## config.mk

```make
export PLATFORM = asap7
export DESIGN_NAME = charging_station
export DESIGN_NICKNAME = d
export VERILOG_FILES = /design/src/rtl/charging_station_pkg.sv /design/src/rtl/charging_station_bcd.sv /design/src/rtl/charging_station.sv
export SDC_FILE = /design/constraint.sdc
export NUM_CORES = 1
export LEC_CHECK = 0
export ABC_AREA = 1
export BUFFER_PORTS_ARGS = -buffer_cell BUFx4_ASAP7_75t_R
export CORE_AREA = 1.5 1.5 9.8 10
export CORNER = TC
export CTS_BUF_LIST = BUFx8_ASAP7_75t_R
export DETAILED_ROUTE_END_ITERATION = 6
export DIE_AREA = 0 0 11.3 11.5
export PLACE_DENSITY = 0.78
export SYNTH_ARGS = -nofsm -noshare
export SYNTH_HDL_FRONTEND = slang
export SYNTH_SLANG_ARGS = --single-unit
```

## constraint.sdc

```tcl
# times in ps, capacitances in fF
create_clock -name Clk -period 1200 [get_ports Clk]
set_input_delay 120 -clock Clk [delete_from_list [all_inputs] [get_ports Clk]]
set_output_delay 120 -clock Clk [all_outputs]
set_load 1 [all_outputs]
```

## src/rtl/charging_station_pkg.sv

```systemverilog
// Shared coin codes, credit table and time limit for the charging-station timer.
package charging_station_pkg;

    localparam int MAX_SECONDS_DEFAULT = 599;

    typedef enum logic [2:0] {
        COIN_NONE = 3'd0,
        COIN_1    = 3'd1,
        COIN_2    = 3'd2,
        COIN_3    = 3'd3,
        COIN_4    = 3'd4
    } coin_e;

    // Codes 5..7 are not valid coins and earn nothing.
    function automatic logic [9:0] coin_credit(input logic [2:0] code);
        case (code)
            COIN_1:  return 10'd30;
            COIN_2:  return 10'd60;
            COIN_3:  return 10'd120;
            COIN_4:  return 10'd300;
            default: return '0;
        endcase
    endfunction

endpackage

```

## src/rtl/charging_station_bcd.sv

```systemverilog
// Combinational binary seconds (0..599) to BCD M:SS for the display driver.
module secs_to_bcd_mss (
    input  logic [9:0]  i_secs,
    output logic [11:0] o_bcd
);
    logic [3:0] w_min;
    logic [3:0] w_tens;
    logic [3:0] w_units;
    logic [9:0] w_rem;

    // Threshold chains instead of dividers; the input range is small and fixed.
    always_comb begin
        w_min = '0;
        for (int unsigned m = 1; m < 10; m++) begin
            if (i_secs >= 10'(m * 60)) w_min = 4'(m);
        end
        w_rem  = i_secs - 10'(w_min) * 10'd60;
        w_tens = '0;
        for (int unsigned t = 1; t < 6; t++) begin
            if (w_rem >= 10'(t * 10)) w_tens = 4'(t);
        end
        w_units = 4'(w_rem - 10'(w_tens) * 10'd10);
    end

    assign o_bcd = {w_min, w_tens, w_units};

endmodule

```

## src/rtl/charging_station.sv

```systemverilog
// Coin-operated charging timer: edge-detected coin credit, prescaled countdown, BCD M:SS output.
module charging_station
    import charging_station_pkg::*;
#(
    parameter int TICK_DIV    = 10,
    parameter int MAX_SECONDS = MAX_SECONDS_DEFAULT
) (
    input  logic        Clk,
    input  logic        nReset,
    input  logic        Enable,
    input  logic [2:0]  Coin,
    output logic [11:0] PresentTime
);
    localparam int PW = (TICK_DIV > 1) ? $clog2(TICK_DIV) : 1;

    logic [9:0]    r_secs;
    logic [PW-1:0] r_presc;
    logic [2:0]    r_coin_q;

    logic          w_accept;
    logic          w_tick;
    logic [9:0]    w_credit;
    logic [10:0]   w_sum;
    logic [9:0]    w_sat;
    logic [9:0]    w_secs_next;
    logic [PW-1:0] w_presc_next;

    assign w_accept = Enable && (Coin != COIN_NONE) && (r_coin_q == COIN_NONE);
    assign w_tick   = Enable && (r_secs != '0) && (r_presc == PW'(TICK_DIV - 1));
    assign w_credit = w_accept ? coin_credit(Coin) : '0;

    // Clamp before the tick decrement so a coin landing on a tick at the limit still counts down.
    always_comb begin
        w_sum       = {1'b0, r_secs} + {1'b0, w_credit};
        w_sat       = (w_sum > 11'(MAX_SECONDS)) ? 10'(MAX_SECONDS) : w_sum[9:0];
        w_secs_next = w_sat - {9'd0, w_tick};
    end

    always_comb begin
        w_presc_next = r_presc;
        if (Enable) begin
            if (r_secs == '0)
                w_presc_next = '0;
            else if (r_presc == PW'(TICK_DIV - 1))
                w_presc_next = '0;
            else
                w_presc_next = r_presc + 1'b1;
        end
    end

    always_ff @(posedge Clk or negedge nReset) begin
        if (!nReset) begin
            r_secs   <= '0;
            r_presc  <= '0;
            r_coin_q <= '0;
        end else begin
            r_coin_q <= Coin;
            r_presc  <= w_presc_next;
            if (Enable) r_secs <= w_secs_next;
        end
    end

    secs_to_bcd_mss u_bcd (
        .i_secs (r_secs),
        .o_bcd  (PresentTime)
    );

endmodule

```

# ---- Word-level counts from Yosys, hierarchy flattened
# Index checks and enable logic that the tools add are counted.
dict set report classes {
  add_sub_neg 5
  mul 2
  n_div 0
  magnitude_cmp 15
  bitwise_logic 0
  shifts 0
  mux 19
  n_eq_ne 5
  reduce_logical 8
}
# operator count
set op_table {}
lappend op_table {{$ge A10 B9 Y1 const B} 4}
lappend op_table {{$pmux W9 S4} 1}
lappend op_table {{$ge A10 B6 Y1 const B} 3}
lappend op_table {{$ge A10 B5 Y1 const B} 2}
lappend op_table {{$ge A10 B8 Y1 const B} 2}
lappend op_table {{$mux W10} 2}
lappend op_table {{$mux W3} 6}
lappend op_table {{$mux W4} 4}
lappend op_table {{$add A10 B10 Y11} 1}
lappend op_table {{$gt A11 B10 Y1 const B} 1}
lappend op_table {{$ge A10 B10 Y1 const B} 1}
lappend op_table {{$ge A10 B4 Y1 const B} 1}
lappend op_table {{$ge A10 B7 Y1 const B} 1}
lappend op_table {{$logic_not A10 Y1} 1}
lappend op_table {{$reduce_bool A10 Y1} 1}
lappend op_table {{$sub A10 B1 Y10} 1}
lappend op_table {{$sub A10 B10 Y10} 1}
lappend op_table {{$mul A4 B4 Y8 const B} 1}
lappend op_table {{$mux W2} 4}
lappend op_table {{$eq A3 B2 Y1 const B} 2}
lappend op_table {{$add A4 B1 Y4 const B} 1}
lappend op_table {{$eq A4 B4 Y1 const B} 1}
lappend op_table {{$logic_and A1 B1 Y1} 4}
lappend op_table {{$sub A4 B4 Y4} 1}
lappend op_table {{other kinds (6)} 7}
dict set report totals {
  n_memories 0
  latch_bits 0
  word_cells 57
  mem_bits_ro 0
  regBits 17
  out_inout_bits 12
  input_bits 6
  ramBits 0
}

# ---- Longest topological paths before layout
# Gate-level depths: netlist of the first run.
dict set report logic_depth {
  ltp_word 20
  ltp_mapped 25
  ltp_nobuf 23
}

# ---- Hierarchy
# Synthesis of the first run repeated with hierarchy kept, for this count alone.
dict set report unflattened {
  cells_unflattened 405
  area_unflattened_um2 44.659
}
# module instances seq_area_each_um2 area_each_um2 cells_per_inst
set by_module_without_submodules {}
lappend by_module_without_submodules {charging_station 1 6.444 26.302 217}
lappend by_module_without_submodules {secs_to_bcd_mss 1 0.000 18.356 188}

# ---- Worst setup path before layout of the first run
# No wires, ideal clock.
dict set report synth_timing {
  path_kind {input to register}
  start {input port Enable}
  end {register r_secs[7]}
  required_time_ps 1180.7
  setup_time_ps 19.3
  n_path_buf 2
  arrival_ps 836.1
  stages 25
  path_slack_ps 344.6
  path_cell_list {BUFx3 > AND4x1 > INVx1 > OR4x1 > NOR2x1 > FAx1 > INVx1 > FAx1 > INVx1 > FAx1 > FAx1 > FAx1 > NOR2x1 > FAx1 > AO32x1 > OA21x2 > BUFx2 > AND3x1 > AND3x1 > INVx1 > OR4x1 > NOR2x1 > XNOR2x2 > NOR2x1 > AO21x1}
}
dict set report synth_via {
  elab_chain_len 7
  word_cells_on_any_way 9
  classes_between {2 x add/sub; 1 x order compare; 2 x mux; 4 x reduce/logical}
}
# element line
set synth_lines {}
lappend synth_lines {{from (decl)} charging_station.sv:10} ;# input logic Enable,
lappend synth_lines {{$logic_and A1 B1 Y1 (2 in a row)} charging_station.sv:28} ;# assign w_accept = Enable && (Coin != COIN_NONE) && (r_coin_q == COIN_NONE);
lappend synth_lines {{$mux W10} charging_station.sv:30} ;# assign w_credit = w_accept ? coin_credit(Coin) : '0;
lappend synth_lines {{$add A10 B10 Y11} charging_station.sv:34} ;# w_sum = {1'b0, r_secs} + {1'b0, w_credit};
lappend synth_lines {{$gt A11 B10 Y1} charging_station.sv:35} ;# w_sat = (w_sum > 11'(MAX_SECONDS)) ? 10'(MAX_SECONDS) : w_sum[9:0];
lappend synth_lines {{$mux W10} charging_station.sv:35}
lappend synth_lines {{$sub A10 B1 Y10} charging_station.sv:36} ;# w_secs_next = w_sat - {9'd0, w_tick};
lappend synth_lines {{to (signal assigned)} charging_station.sv:59} ;# if (Enable) r_secs <= w_secs_next;
lappend synth_lines {{to (decl)} charging_station.sv:16} ;# logic [9:0] r_secs;
# Several ways; a longest one is shown, not always the timed one.
# A chain may end at the register's enable or synchronous reset.

# ---- Worst setup path after layout of the first run
dict set report layout_timing {
  start {register r_secs[9]}
  end {output port PresentTime[3]}
}
dict set report layout_via {
  elab_chain_len 20
  word_cells_on_any_way 32
  classes_between {2 x add/sub; 2 x mul; 14 x order compare; 14 x mux}
}
# element line
set layout_lines {}
lappend layout_lines {{$ge A10 B6 Y1} charging_station_bcd.sv:15} ;# if (i_secs >= 10'(m * 60)) w_min = 4'(m);
lappend layout_lines {{$mux W1} charging_station_bcd.sv:15}
lappend layout_lines {{$mux W2 (2 in a row)} charging_station_bcd.sv:15}
lappend layout_lines {{$mux W3 (4 in a row)} charging_station_bcd.sv:15}
lappend layout_lines {{$mux W4 (2 in a row)} charging_station_bcd.sv:15}
lappend layout_lines {{$mul A4 B4 Y8} charging_station_bcd.sv:17} ;# w_rem = i_secs - 10'(w_min) * 10'd60;
lappend layout_lines {{$sub A10 B10 Y10 *} charging_station_bcd.sv:17}
lappend layout_lines {{$ge A10 B4 Y1} charging_station_bcd.sv:20} ;# if (w_rem >= 10'(t * 10)) w_tens = 4'(t);
lappend layout_lines {{$mux W1} charging_station_bcd.sv:20}
lappend layout_lines {{$mux W2 (2 in a row)} charging_station_bcd.sv:20}
lappend layout_lines {{$mux W3 (2 in a row)} charging_station_bcd.sv:20}
lappend layout_lines {{$mul A3 B3 Y3} charging_station_bcd.sv:22} ;# w_units = 4'(w_rem - 10'(w_tens) * 10'd10);
lappend layout_lines {{$sub A4 B4 Y4 *} charging_station_bcd.sv:22}
lappend layout_lines {{to (decl)} charging_station.sv:12} ;# output logic [11:0] PresentTime
# Mark *: on every way between the ends. The rest lies on a longest branch, timed or not.

==> flow_summary.yaml, run 1 <==
synthesis:
  yosysWarnings: 1
  ys.flop_type: "DFFASRHQNx1"
  seq_area_frac_synth: 0.197
  syn_avg_cell_area_sq_um: 0.115
  ys_seq_elements: 17
  synth.distinct_cells: 39
  synth_async_sr_flop_share: 1.00
  synth_cells: 285
  synth_area_sq_um: 32.7
cells_and_area:
  diodes: 0
  fin_nets: 325
  seqCellArea_sq_um: 6.44
  multi_input_area_sq_um: 22.9
  layout_common_cells: "44 x INVx1, 30 x NOR2x1, 29 x NAND2x1"
  final_common_cell: "INVx1"
  final_layout_size_suffix_gt1_frac: 0.235
  num-fill-cells: 379
  area_growth_pct: 11.1
  fin_cells: 372
  finish.utilization: 0.526
grt:
  grt_pass1_vias: 2200
  grt.overflow.total: 0
  grt_pass1_wl_mm: 1.00
  grt_max_degree: 18
  grt_usage: 0.0580
drt:
  wl_um: 594
  ant_nets: 0
  wl_m3_um: 314
  dr.first_iter.drc_count: 34
  wl_per_cell_um: 1.60
  m2Wirelength_um: 228
  dr_wl_m4_um: 42
  top_layer: "M5"
  vias_per_cell: 6.31
  drc_errors: 0
  dr.pass1.iters: 3
  dr_total_vias: 2348
clock_tree:
  clk_pin_slew_ps: 14
  post_cts_resized: 0
  clock_latency_ps: 45
  htreeDepth: 1
  postCtsSetupRepairBufs: 0
  cts_buffer_depth: 2
  cts-hold-fix-buffers: 0
  clock-root-buffer: "BUFx8"
  cts_tree: "done"
  cts.sinks: 17
  cts_made_buffers: 3
floorplan:
  die_height_um: 11.5
  coreArea_sq_um: 69.2
  ios: 18
  initial_core_util: 0.474
  dieWidth_um: 11.3
  num_rows: 31
  die_area_sq_um: 130
sta:
  worst_pin_slew_ps: 118
  finClkSkew_ps: 2.19
  fin_crit_sh: 0.743
  rsz0062_at_grt: "false"
  finalHoldViolCount: 0
  relSlewSlack: 0.632
  finalSetupViolCount: 0
  setup-tns-final_ps: 0
  min_period_ps: 891
  fmax_mhz: 1120
  slew_violations: 0
run:
  drv_cap: 0
critical_path:
  critPathKind: "reg -> out"
  crit_buf_inv: 3
  end_kind: "output port"
  path_cells: "NAND2x2 > NOR2x2 > NAND2x1 > NOR2x1 > OAI21x1 > AOI21x1 > OAI21x1 > NOR2x1 > INVx1 > MAJx2 > FAx1 > INVx1 > NAND2x1 > NOR3x1 > AOI21x1 > NAND3x1 > OAI21x1 > NOR2x1 > FAx1 > XOR2x2 > XNOR2x1 > BUFx4"
  cp.arrival_ps: 771
  critPathTopFamily: "simple AND/OR/NAND/NOR gates"
  crit_slowest_cell: "DFFASRHQNx1"
  start_kind: "flop"
  critPathMaxFanout: 10
  worstPathRequired_ps: 1080
  critPathMaxStageDelay_ps: 99
placed_design:
  dpl.hpwl_um: 489
  gp_congestion: 0.552
  placed_cells: 368
  port_buffers: 16
min_path:
  hold_path.class: "in -> async"
run_status:
  outcome: "completed"
[routing by layer]
metal,GRT usage,up-vias
M1,-,919
M2,0.131,1306
M3,0.125,109
M4,0.0116,14
M5,0.0110,0
M6,0,0
M7,0,-
[metrics by stage]
| stage | worst slack, ps | hold WS, ps | area (sq um) |
|---|---|---|---|
| 6_report | 309 | 79.3 | 36.4 |
| 5_1_grt | 275 | 78.7 | 36.4 |
| 4_1_cts | 309 | 79.9 | 36.4 |
| 3_5_place_dp | 300 | 79.5 | 35.8 |
| 3_3_place_gp | 313 | 77.7 | 35.8 |
| 2_1_floorplan | 345 | 72.2 | 33.4 |
[cells in the mapped netlist (3+ instances only)]
cell | instances | area (sq um)
AOI21x1 | 20 | 2.33
OA22x2 | 3 | 0.437
BUFx6f | 3 | 0.437
NOR2x1 | 30 | 2.62
NOR2x2 | 3 | 0.437
BUFx2 | 5 | 0.365
AND4x1 | 3 | 0.306
FAx1 | 8 | 1.63
INVx2 | 4 | 0.233
AND2x2 | 11 | 0.962
OR3x1 | 5 | 0.437
NAND2x1 | 29 | 2.54
XOR2x2 | 11 | 1.76
OAI21x1 | 17 | 1.98
AND3x1 | 13 | 1.14
NAND3x1 | 5 | 0.802
AO21x1 | 17 | 1.49
DFFASRHQNx1 | 17 | 6.44
INVx1 | 44 | 1.92
OA21x2 | 8 | 0.816
NAND2x2 | 5 | 0.729
[final timing paths]
kind,startpoint,to,slack (ps),cells after the start
max,r_secs[9]$_DFFE_PN0P_,PresentTime[3],309,22
min,nReset,r_coin_q[2]$_DFF_PN0_,79,1
max reg2reg,r_coin_q[0]$_DFF_PN0_,r_secs[7]$_DFFE_PN0P_,397,23
min reg2reg,r_presc[1]$_DFFE_PN0P_,r_presc[1]$_DFFE_PN0P_,80,2
max in group asynchronous,nReset,r_secs[7]$_DFFE_PN0P_,1106,1
min in group Clk,r_presc[1]$_DFFE_PN0P_,r_presc[1]$_DFFE_PN0P_,80,2
[logic make-up after synthesis]
logic type / after synthesis / share of synthesized area
simple gates: 111 / 0.329
compound gates: 70 / 0.236
buf+inv: 60 / 0.102
flops: 17 / 0.197
xor+xnor: 16 / 0.0797
fa+ha+maj: 9 / 0.0539
other cells: 2 / 0.00267
[sequential cells by signal, summed over array words and instances, names as in the netlist]
name and count:
r_coin_q 3, r_secs 10, r_presc 4
[area by class of cell]
cell class,instances,area share
clock buffers,3,0.0144
tie cells,18,0.0216
flip-flops and latches,17,0.177
well taps,62,0.0497
inverters,49,0.0613
multi-input cells,206,0.629
repair buffers,16,0.0449
clock inverters,1,0.00160
Power of run 1 is left out: the tool's default activity adds up to more than one toggle a clock period on the data nets, which glitch-free logic cannot reach.
==> run 2, diff against run 1 <==
Settings changed: ABC_AREA 1 to 0, CORE_AREA 1.5 1.5 9.8 10 to 1.5 1.5 9.7 9.9, DIE_AREA 0 0 11.3 11.5 to 0 0 11.2 11.4, PLACE_DENSITY 0.78 to 0.8.
Clock period 1200 ps to 780 ps, I/O delays scaled along.
==> run 2 against run 1 <==
Net effect: cell count shrank 6.2%; critical path depth shrank 5; via count shrank 0.26%; critical path type unchanged; non-clock buffer count grew 12; count of clock-buffer cells in the layout is the same; wire length shrank 4.0%; highest routed layer unchanged; area after synthesis shrank 4.1%.
==> flow_summary.yaml, run 2 <==
clock_tree:
  cts-hold-fix-buffers: 0
  htreeDepth: 1
  clock-root-buffer: "BUFx8"
  post_cts_resized: 0
  clock_latency_ps: 44
  clk_pin_slew_ps: 14
  cts_buffer_depth: 2
  cts_tree: "done"
  postCtsSetupRepairBufs: 1
  cts.sinks: 17
  cts_made_buffers: 3
critical_path:
  reg2reg_to: "r_secs[8]$_DFFE_PN0P_"
  start_kind: "flop"
  worst-r2r-setup-slack_ps: 60
  timing.reg2reg.worst_path_depth: 22
  critPathKind: "reg -> out"
  end_kind: "output port"
  critPathMaxStageDelay_ps: 95
  r2r-start: "r_coin_q[0]$_DFF_PN0_"
  worstPathRequired_ps: 702
  cp.arrival_ps: 678
  crit_slowest_cell: "DFFASRHQNx1"
  critPathMaxFanout: 12
  path_cells: "BUFx3 > OR2x2 > OA211x2 > OA31x2 > OAI21x1 > XNOR2x2 > FAx1 > XNOR2x2 > XOR2x2 > AND3x1 > AOI211x1 > OA211x2 > NOR2x1 > FAx1 > XOR2x2 > XNOR2x1 > BUFx4"
sta:
  finalHoldViolCount: 0
  setup-tns-final_ps: 0
  slew_violations: 0
  fin_crit_sh: 0.969
  relSlewSlack: 0.653
  min_period_ps: 756
  finalSetupViolCount: 0
  rsz0062_at_grt: "false"
  finClkSkew_ps: 1.75
  worst_pin_slew_ps: 111
  fmax_mhz: 1320
drt:
  wl_um: 570
  dr_total_vias: 2342
  dr.pass1.iters: 3
  top_layer: "M5"
  drc_errors: 0
  dr_wl_m4_um: 49
  dr.first_iter.drc_count: 58
  ant_nets: 0
  vias_per_cell: 6.71
  wl_per_cell_um: 1.63
  m2Wirelength_um: 200
  wl_m3_um: 311
synthesis:
  synth_cells: 258
  synth_top_area_cell: "DFFASRHQNx1"
  synth_compound_area_frac: 0.245
  yosys.area.top_type_share: 0.205
  synth_area_sq_um: 31.4
  ys_seq_elements: 17
  synth.distinct_cells: 40
  seq_area_frac_synth: 0.205
  yosysMostFrequentCell: "INVx1"
  syn_avg_cell_area_sq_um: 0.122
  synth_async_sr_flop_share: 1.00
  ys.flop_type: "DFFASRHQNx1"
  synth_xor_area_frac: 0.103
  yosysWarnings: 1
  synthAdderAreaFrac: 0.0687
  yosys.area_share.simple: 0.284
  synthTopCellsByArea: "DFFASRHQNx1 21%, XNOR2x2 8.2%, FAx1 5.2%, OA211x2 5.2%, OA21x2 4.2%"
  synth_comb_area_leader: "simple AND/OR/NAND/NOR gates"
  ys_top_cells_by_count: "29 x INVx1, 17 x DFFASRHQNx1, 16 x XNOR2x2, 15 x AND2x2"
cells_and_area:
  final_common_cell: "INVx1"
  layout_common_cells: "29 x INVx1, 17 x DFFASRHQNx1, 17 x TIEHIx1"
  top_register: "r_secs"
  area_growth_pct: 13.4
  largest_reg_flops: 10
  final_layout_size_suffix_gt1_frac: 0.384
  seqCellArea_sq_um: 6.44
  diodes: 0
  num-fill-cells: 341
  reg.largest.list: "r_secs (10), r_presc (4), r_coin_q (3)"
  multi_input_area_sq_um: 22.0
  fin_nets: 304
grt:
  grt_max_degree: 18
  grt_pass1_vias: 2146
  grt_pass1_wl_um: 963
  grt.overflow.total: 0
  grt_usage: 0.0552
placed_design:
  dpl.hpwl_um: 478
  gp_congestion: 0.517
  port_buffers: 16
run:
  drv_cap: 0
floorplan:
  dieWidth_um: 11.2
  die_height_um: 11.4
  die_area_sq_um: 128
  initial_core_util: 0.475
  num_rows: 30
  ios: 18
  coreArea_sq_um: 66.0
run_status:
  outcome: "completed"
min_path:
  hold_path.class: "in -> async"
run 2: cell types whose count changed in the layout (fill, tap and decap cells not counted), sizes merged, moves of 12 or more:
cell,previous run,this run
AOI21,20,7
BUF,19,31
INV,50,32
NAND2,34,13
NOR2,33,12
OA211,0,14
XNOR2,3,18
run 2: layer usage:
metal,track usage,up-vias
M7,0,-
M4,0.0110,12
M6,0,0
M2,0.122,1296
M5,0.00979,0
M3,0.121,117
M1,-,917
run 2: logic make-up (layout without fill, tap and decap cells):
group	count (synthesis)	after routing
and+or+nand+nor	93	93
AOI/OAI and AO/OA	66	66
buffers and inverters	48	63
xor gates and xnor gates	20	20
DFF	17	17
adders and majority gates	12	12
other	2	18
run 2: metrics by stage:
step	utilization	area, sq um	worst slack, ps	hold slack (ps)	cells
floorplan	-	32.1	77.3	56.8	274
global placement	0.529	34.9	27.6	78.1	344
detailed placement	0.529	34.9	18.0	78.4	344
CTS	0.539	35.6	23.4	38.8	349
global route	0.539	35.6	6.83	38.0	349
finish	0.539	35.6	24.2	37.7	349
run 2: how the worst max path moves through the flow:
| stage | start | to |
|---|---|---|
| floorplan | r_secs[5]$_DFFE_PN0P_ | PresentTime[3] |
| global placement | Enable | r_secs[8]$_DFFE_PN0P_ |
| detailed placement | Enable | r_secs[8]$_DFFE_PN0P_ |
| CTS | r_secs[5]$_DFFE_PN0P_ | PresentTime[3] |
| global route | r_secs[5]$_DFFE_PN0P_ | PresentTime[3] |
| finish | r_secs[5]$_DFFE_PN0P_ | PresentTime[3] |
run 2: critical path: cells and delay by family (launching register included):
kind	cells	cell delay, ps
compound gates	5	149
xor+xnor	5	188
fa+ha+maj	2	61
buf+inv	2	68
flops	1	95
simple gates	3	71
run 2: cell type report:
type | count | share of cell area
Clock buffer | 3 | 0.0147
Tap cell | 60 | 0.0491
Sequential cell | 17 | 0.181
Inverter | 31 | 0.0389
Multi-Input combinational cell | 191 | 0.617
Tie cell | 18 | 0.0221
Timing Repair Buffer | 28 | 0.0753
Clock inverter | 1 | 0.00164
Power of run 2 is left out for the same reason.
==> run 3, diff against run 2 <==
Settings changed: RECOVER_POWER set to 25.
==> run 3 against run 2 <==
Net effect: maximum frequency did not move; largest cell class unchanged; worst setup slack about the same; critical path depth stayed put; register-to-register slack about the same; critical path type unchanged; clock skew barely moved; sequential share of layout area barely moved; hold slack improved by 3.1 ps; global-route usage is the same; wire length is 0.18% lower; core utilization about the same.
==> flow_summary.yaml, run 3 (synthesis gave the netlist of run 2 again) <==
sta:
  finalSetupViolCount: 0
  fmax_mhz: 1320
  slew_violations: 0
  rsz0062_at_grt: "false"
  fin_crit_sh: 0.969
  relSlewSlack: 0.653
  finClkSkew_ps: 1.75
  setup-tns-final_ps: 0
  worst_pin_slew_ps: 111
  finalHoldViolCount: 0
  min_period_ps: 756
cells_and_area:
  num-fill-cells: 342
  diodes: 0
  area_growth_pct: 13.3
  top_register: "r_secs"
  final_layout_size_suffix_gt1_frac: 0.384
  layout_common_cells: "29 x INVx1, 17 x DFFASRHQNx1, 17 x TIEHIx1"
  seqCellArea_sq_um: 6.44
  final_common_cell: "INVx1"
  fin_nets: 304
  reg.largest.list: "r_secs (10), r_presc (4), r_coin_q (3)"
  multi_input_area_sq_um: 22.0
  largest_reg_flops: 10
drt:
  vias_per_cell: 6.72
  drc_errors: 0
  ant_nets: 0
  dr.first_iter.drc_count: 58
  wl_um: 569
  dr_total_vias: 2344
  dr.pass1.iters: 3
  wl_per_cell_um: 1.63
clock_tree:
  cts_made_buffers: 3
  htreeDepth: 1
  cts_tree: "done"
  clock_latency_ps: 44
  clock-root-buffer: "BUFx8"
  cts-hold-fix-buffers: 0
  cts_buffer_depth: 2
  clk_pin_slew_ps: 14
  cts.sinks: 17
  post_cts_resized: 0
critical_path:
  end_kind: "output port"
  critPathMaxFanout: 12
  critPathKind: "reg -> out"
  worst-r2r-setup-slack_ps: 60
  start_kind: "flop"
  r2r-start: "r_coin_q[0]$_DFF_PN0_"
  cp.arrival_ps: 678
  worstPathRequired_ps: 702
  cp-endpoint: "PresentTime[3]"
  reg2reg_to: "r_secs[8]$_DFFE_PN0P_"
  timing.reg2reg.worst_path_depth: 22
  worstSetupStartpoint: "r_secs[5]$_DFFE_PN0P_"
floorplan:
  initial_core_util: 0.475
  ios: 18
  coreArea_sq_um: 66.0
  dieWidth_um: 11.2
  num_rows: 30
  die_area_sq_um: 128
  die_height_um: 11.4
placed_design:
  port_buffers: 16
  gp_congestion: 0.517
  dpl.hpwl_um: 478
grt:
  grt_usage: 0.0552
  use_m4: 0.0110
  use_m2: 0.122
  busiest_layer: "M2"
  grt_max_degree: 18
  grt.overflow.total: 0
  grt.m3_usage: 0.121
  grt_pass1_vias: 2146
  grt_pass1_wl_um: 963
run:
  drv_cap: 0
run_status:
  outcome: "completed"
min_path:
  hold_path.class: "in -> async"
run 3: changes by cell type in the layout (fill, tap and decap cells not counted):
cell   change
BUFx2      +1
BUFx4      -1
run 3: how the worst min path moves through the flow:
stage | slack, ps | startpoint | endpoint
5_1_grt | 42 | nReset | r_presc[2]$_DFFE_PN0P_
6_report | 41 | nReset | r_presc[2]$_DFFE_PN0P_
2_1_floorplan | 57 | nReset | r_coin_q[0]$_DFF_PN0_
3_3_place_gp | 78 | r_presc[1]$_DFFE_PN0P_ | r_presc[3]$_DFFE_PN0P_
4_1_cts | 39 | nReset | r_presc[2]$_DFFE_PN0P_
3_5_place_dp | 78 | r_presc[1]$_DFFE_PN0P_ | r_presc[3]$_DFFE_PN0P_
run 3: per-layer routing:
metal,vias up,wire (um)
M1,917,-
M2,1298,200
M3,117,310
M4,12,49
M5,0,8
M6,0,0
M7,-,0
run 3: repair_timing:
action,in CTS,in global routing
setup buffers,1,0
hold endpoints to repair,0,0
endpoints found under the setup margin,1,0
run 3: critical path: stages, from the launching register on:
cell and delay [ps]:
DFFASRHQNx1 95, BUFx3 42, OR2x2 25, OA211x2 32
OA31x2 40, OAI21x1 24, XNOR2x2 44, FAx1 40
XNOR2x2 48, XOR2x2 35, AND3x1 29, AOI211x1 12
OA211x2 41, NOR2x1 17, FAx1 21, XOR2x2 40
XNOR2x1 21, BUFx4 25
run 3: final cells by class:
| type | instances | area share |
|---|---|---|
| clock buffer | 3 | 0.0147 |
| clock inverter | 1 | 0.00164 |
| inverter | 31 | 0.0389 |
| multi-input combinational | 191 | 0.618 |
| sequential | 17 | 0.181 |
| tap | 60 | 0.0492 |
| tie | 18 | 0.0221 |
| timing repair buffer | 28 | 0.0746 |
run 3: metrics by stage:
step / setup WS (ps) / area, sq um / std cells / hold slack [ps] / utilization
after floorplan: 77.3 / 32.1 / 274 / 56.8 / -
after global placement: 27.6 / 34.9 / 344 / 78.1 / 0.529
after detailed placement: 18.0 / 34.9 / 344 / 78.4 / 0.529
after CTS: 23.4 / 35.6 / 349 / 38.8 / 0.539
after global routing: 6.83 / 35.6 / 349 / 42.0 / 0.539
final: 24.2 / 35.6 / 349 / 40.9 / 0.539
Power of run 3 is left out for the same reason.
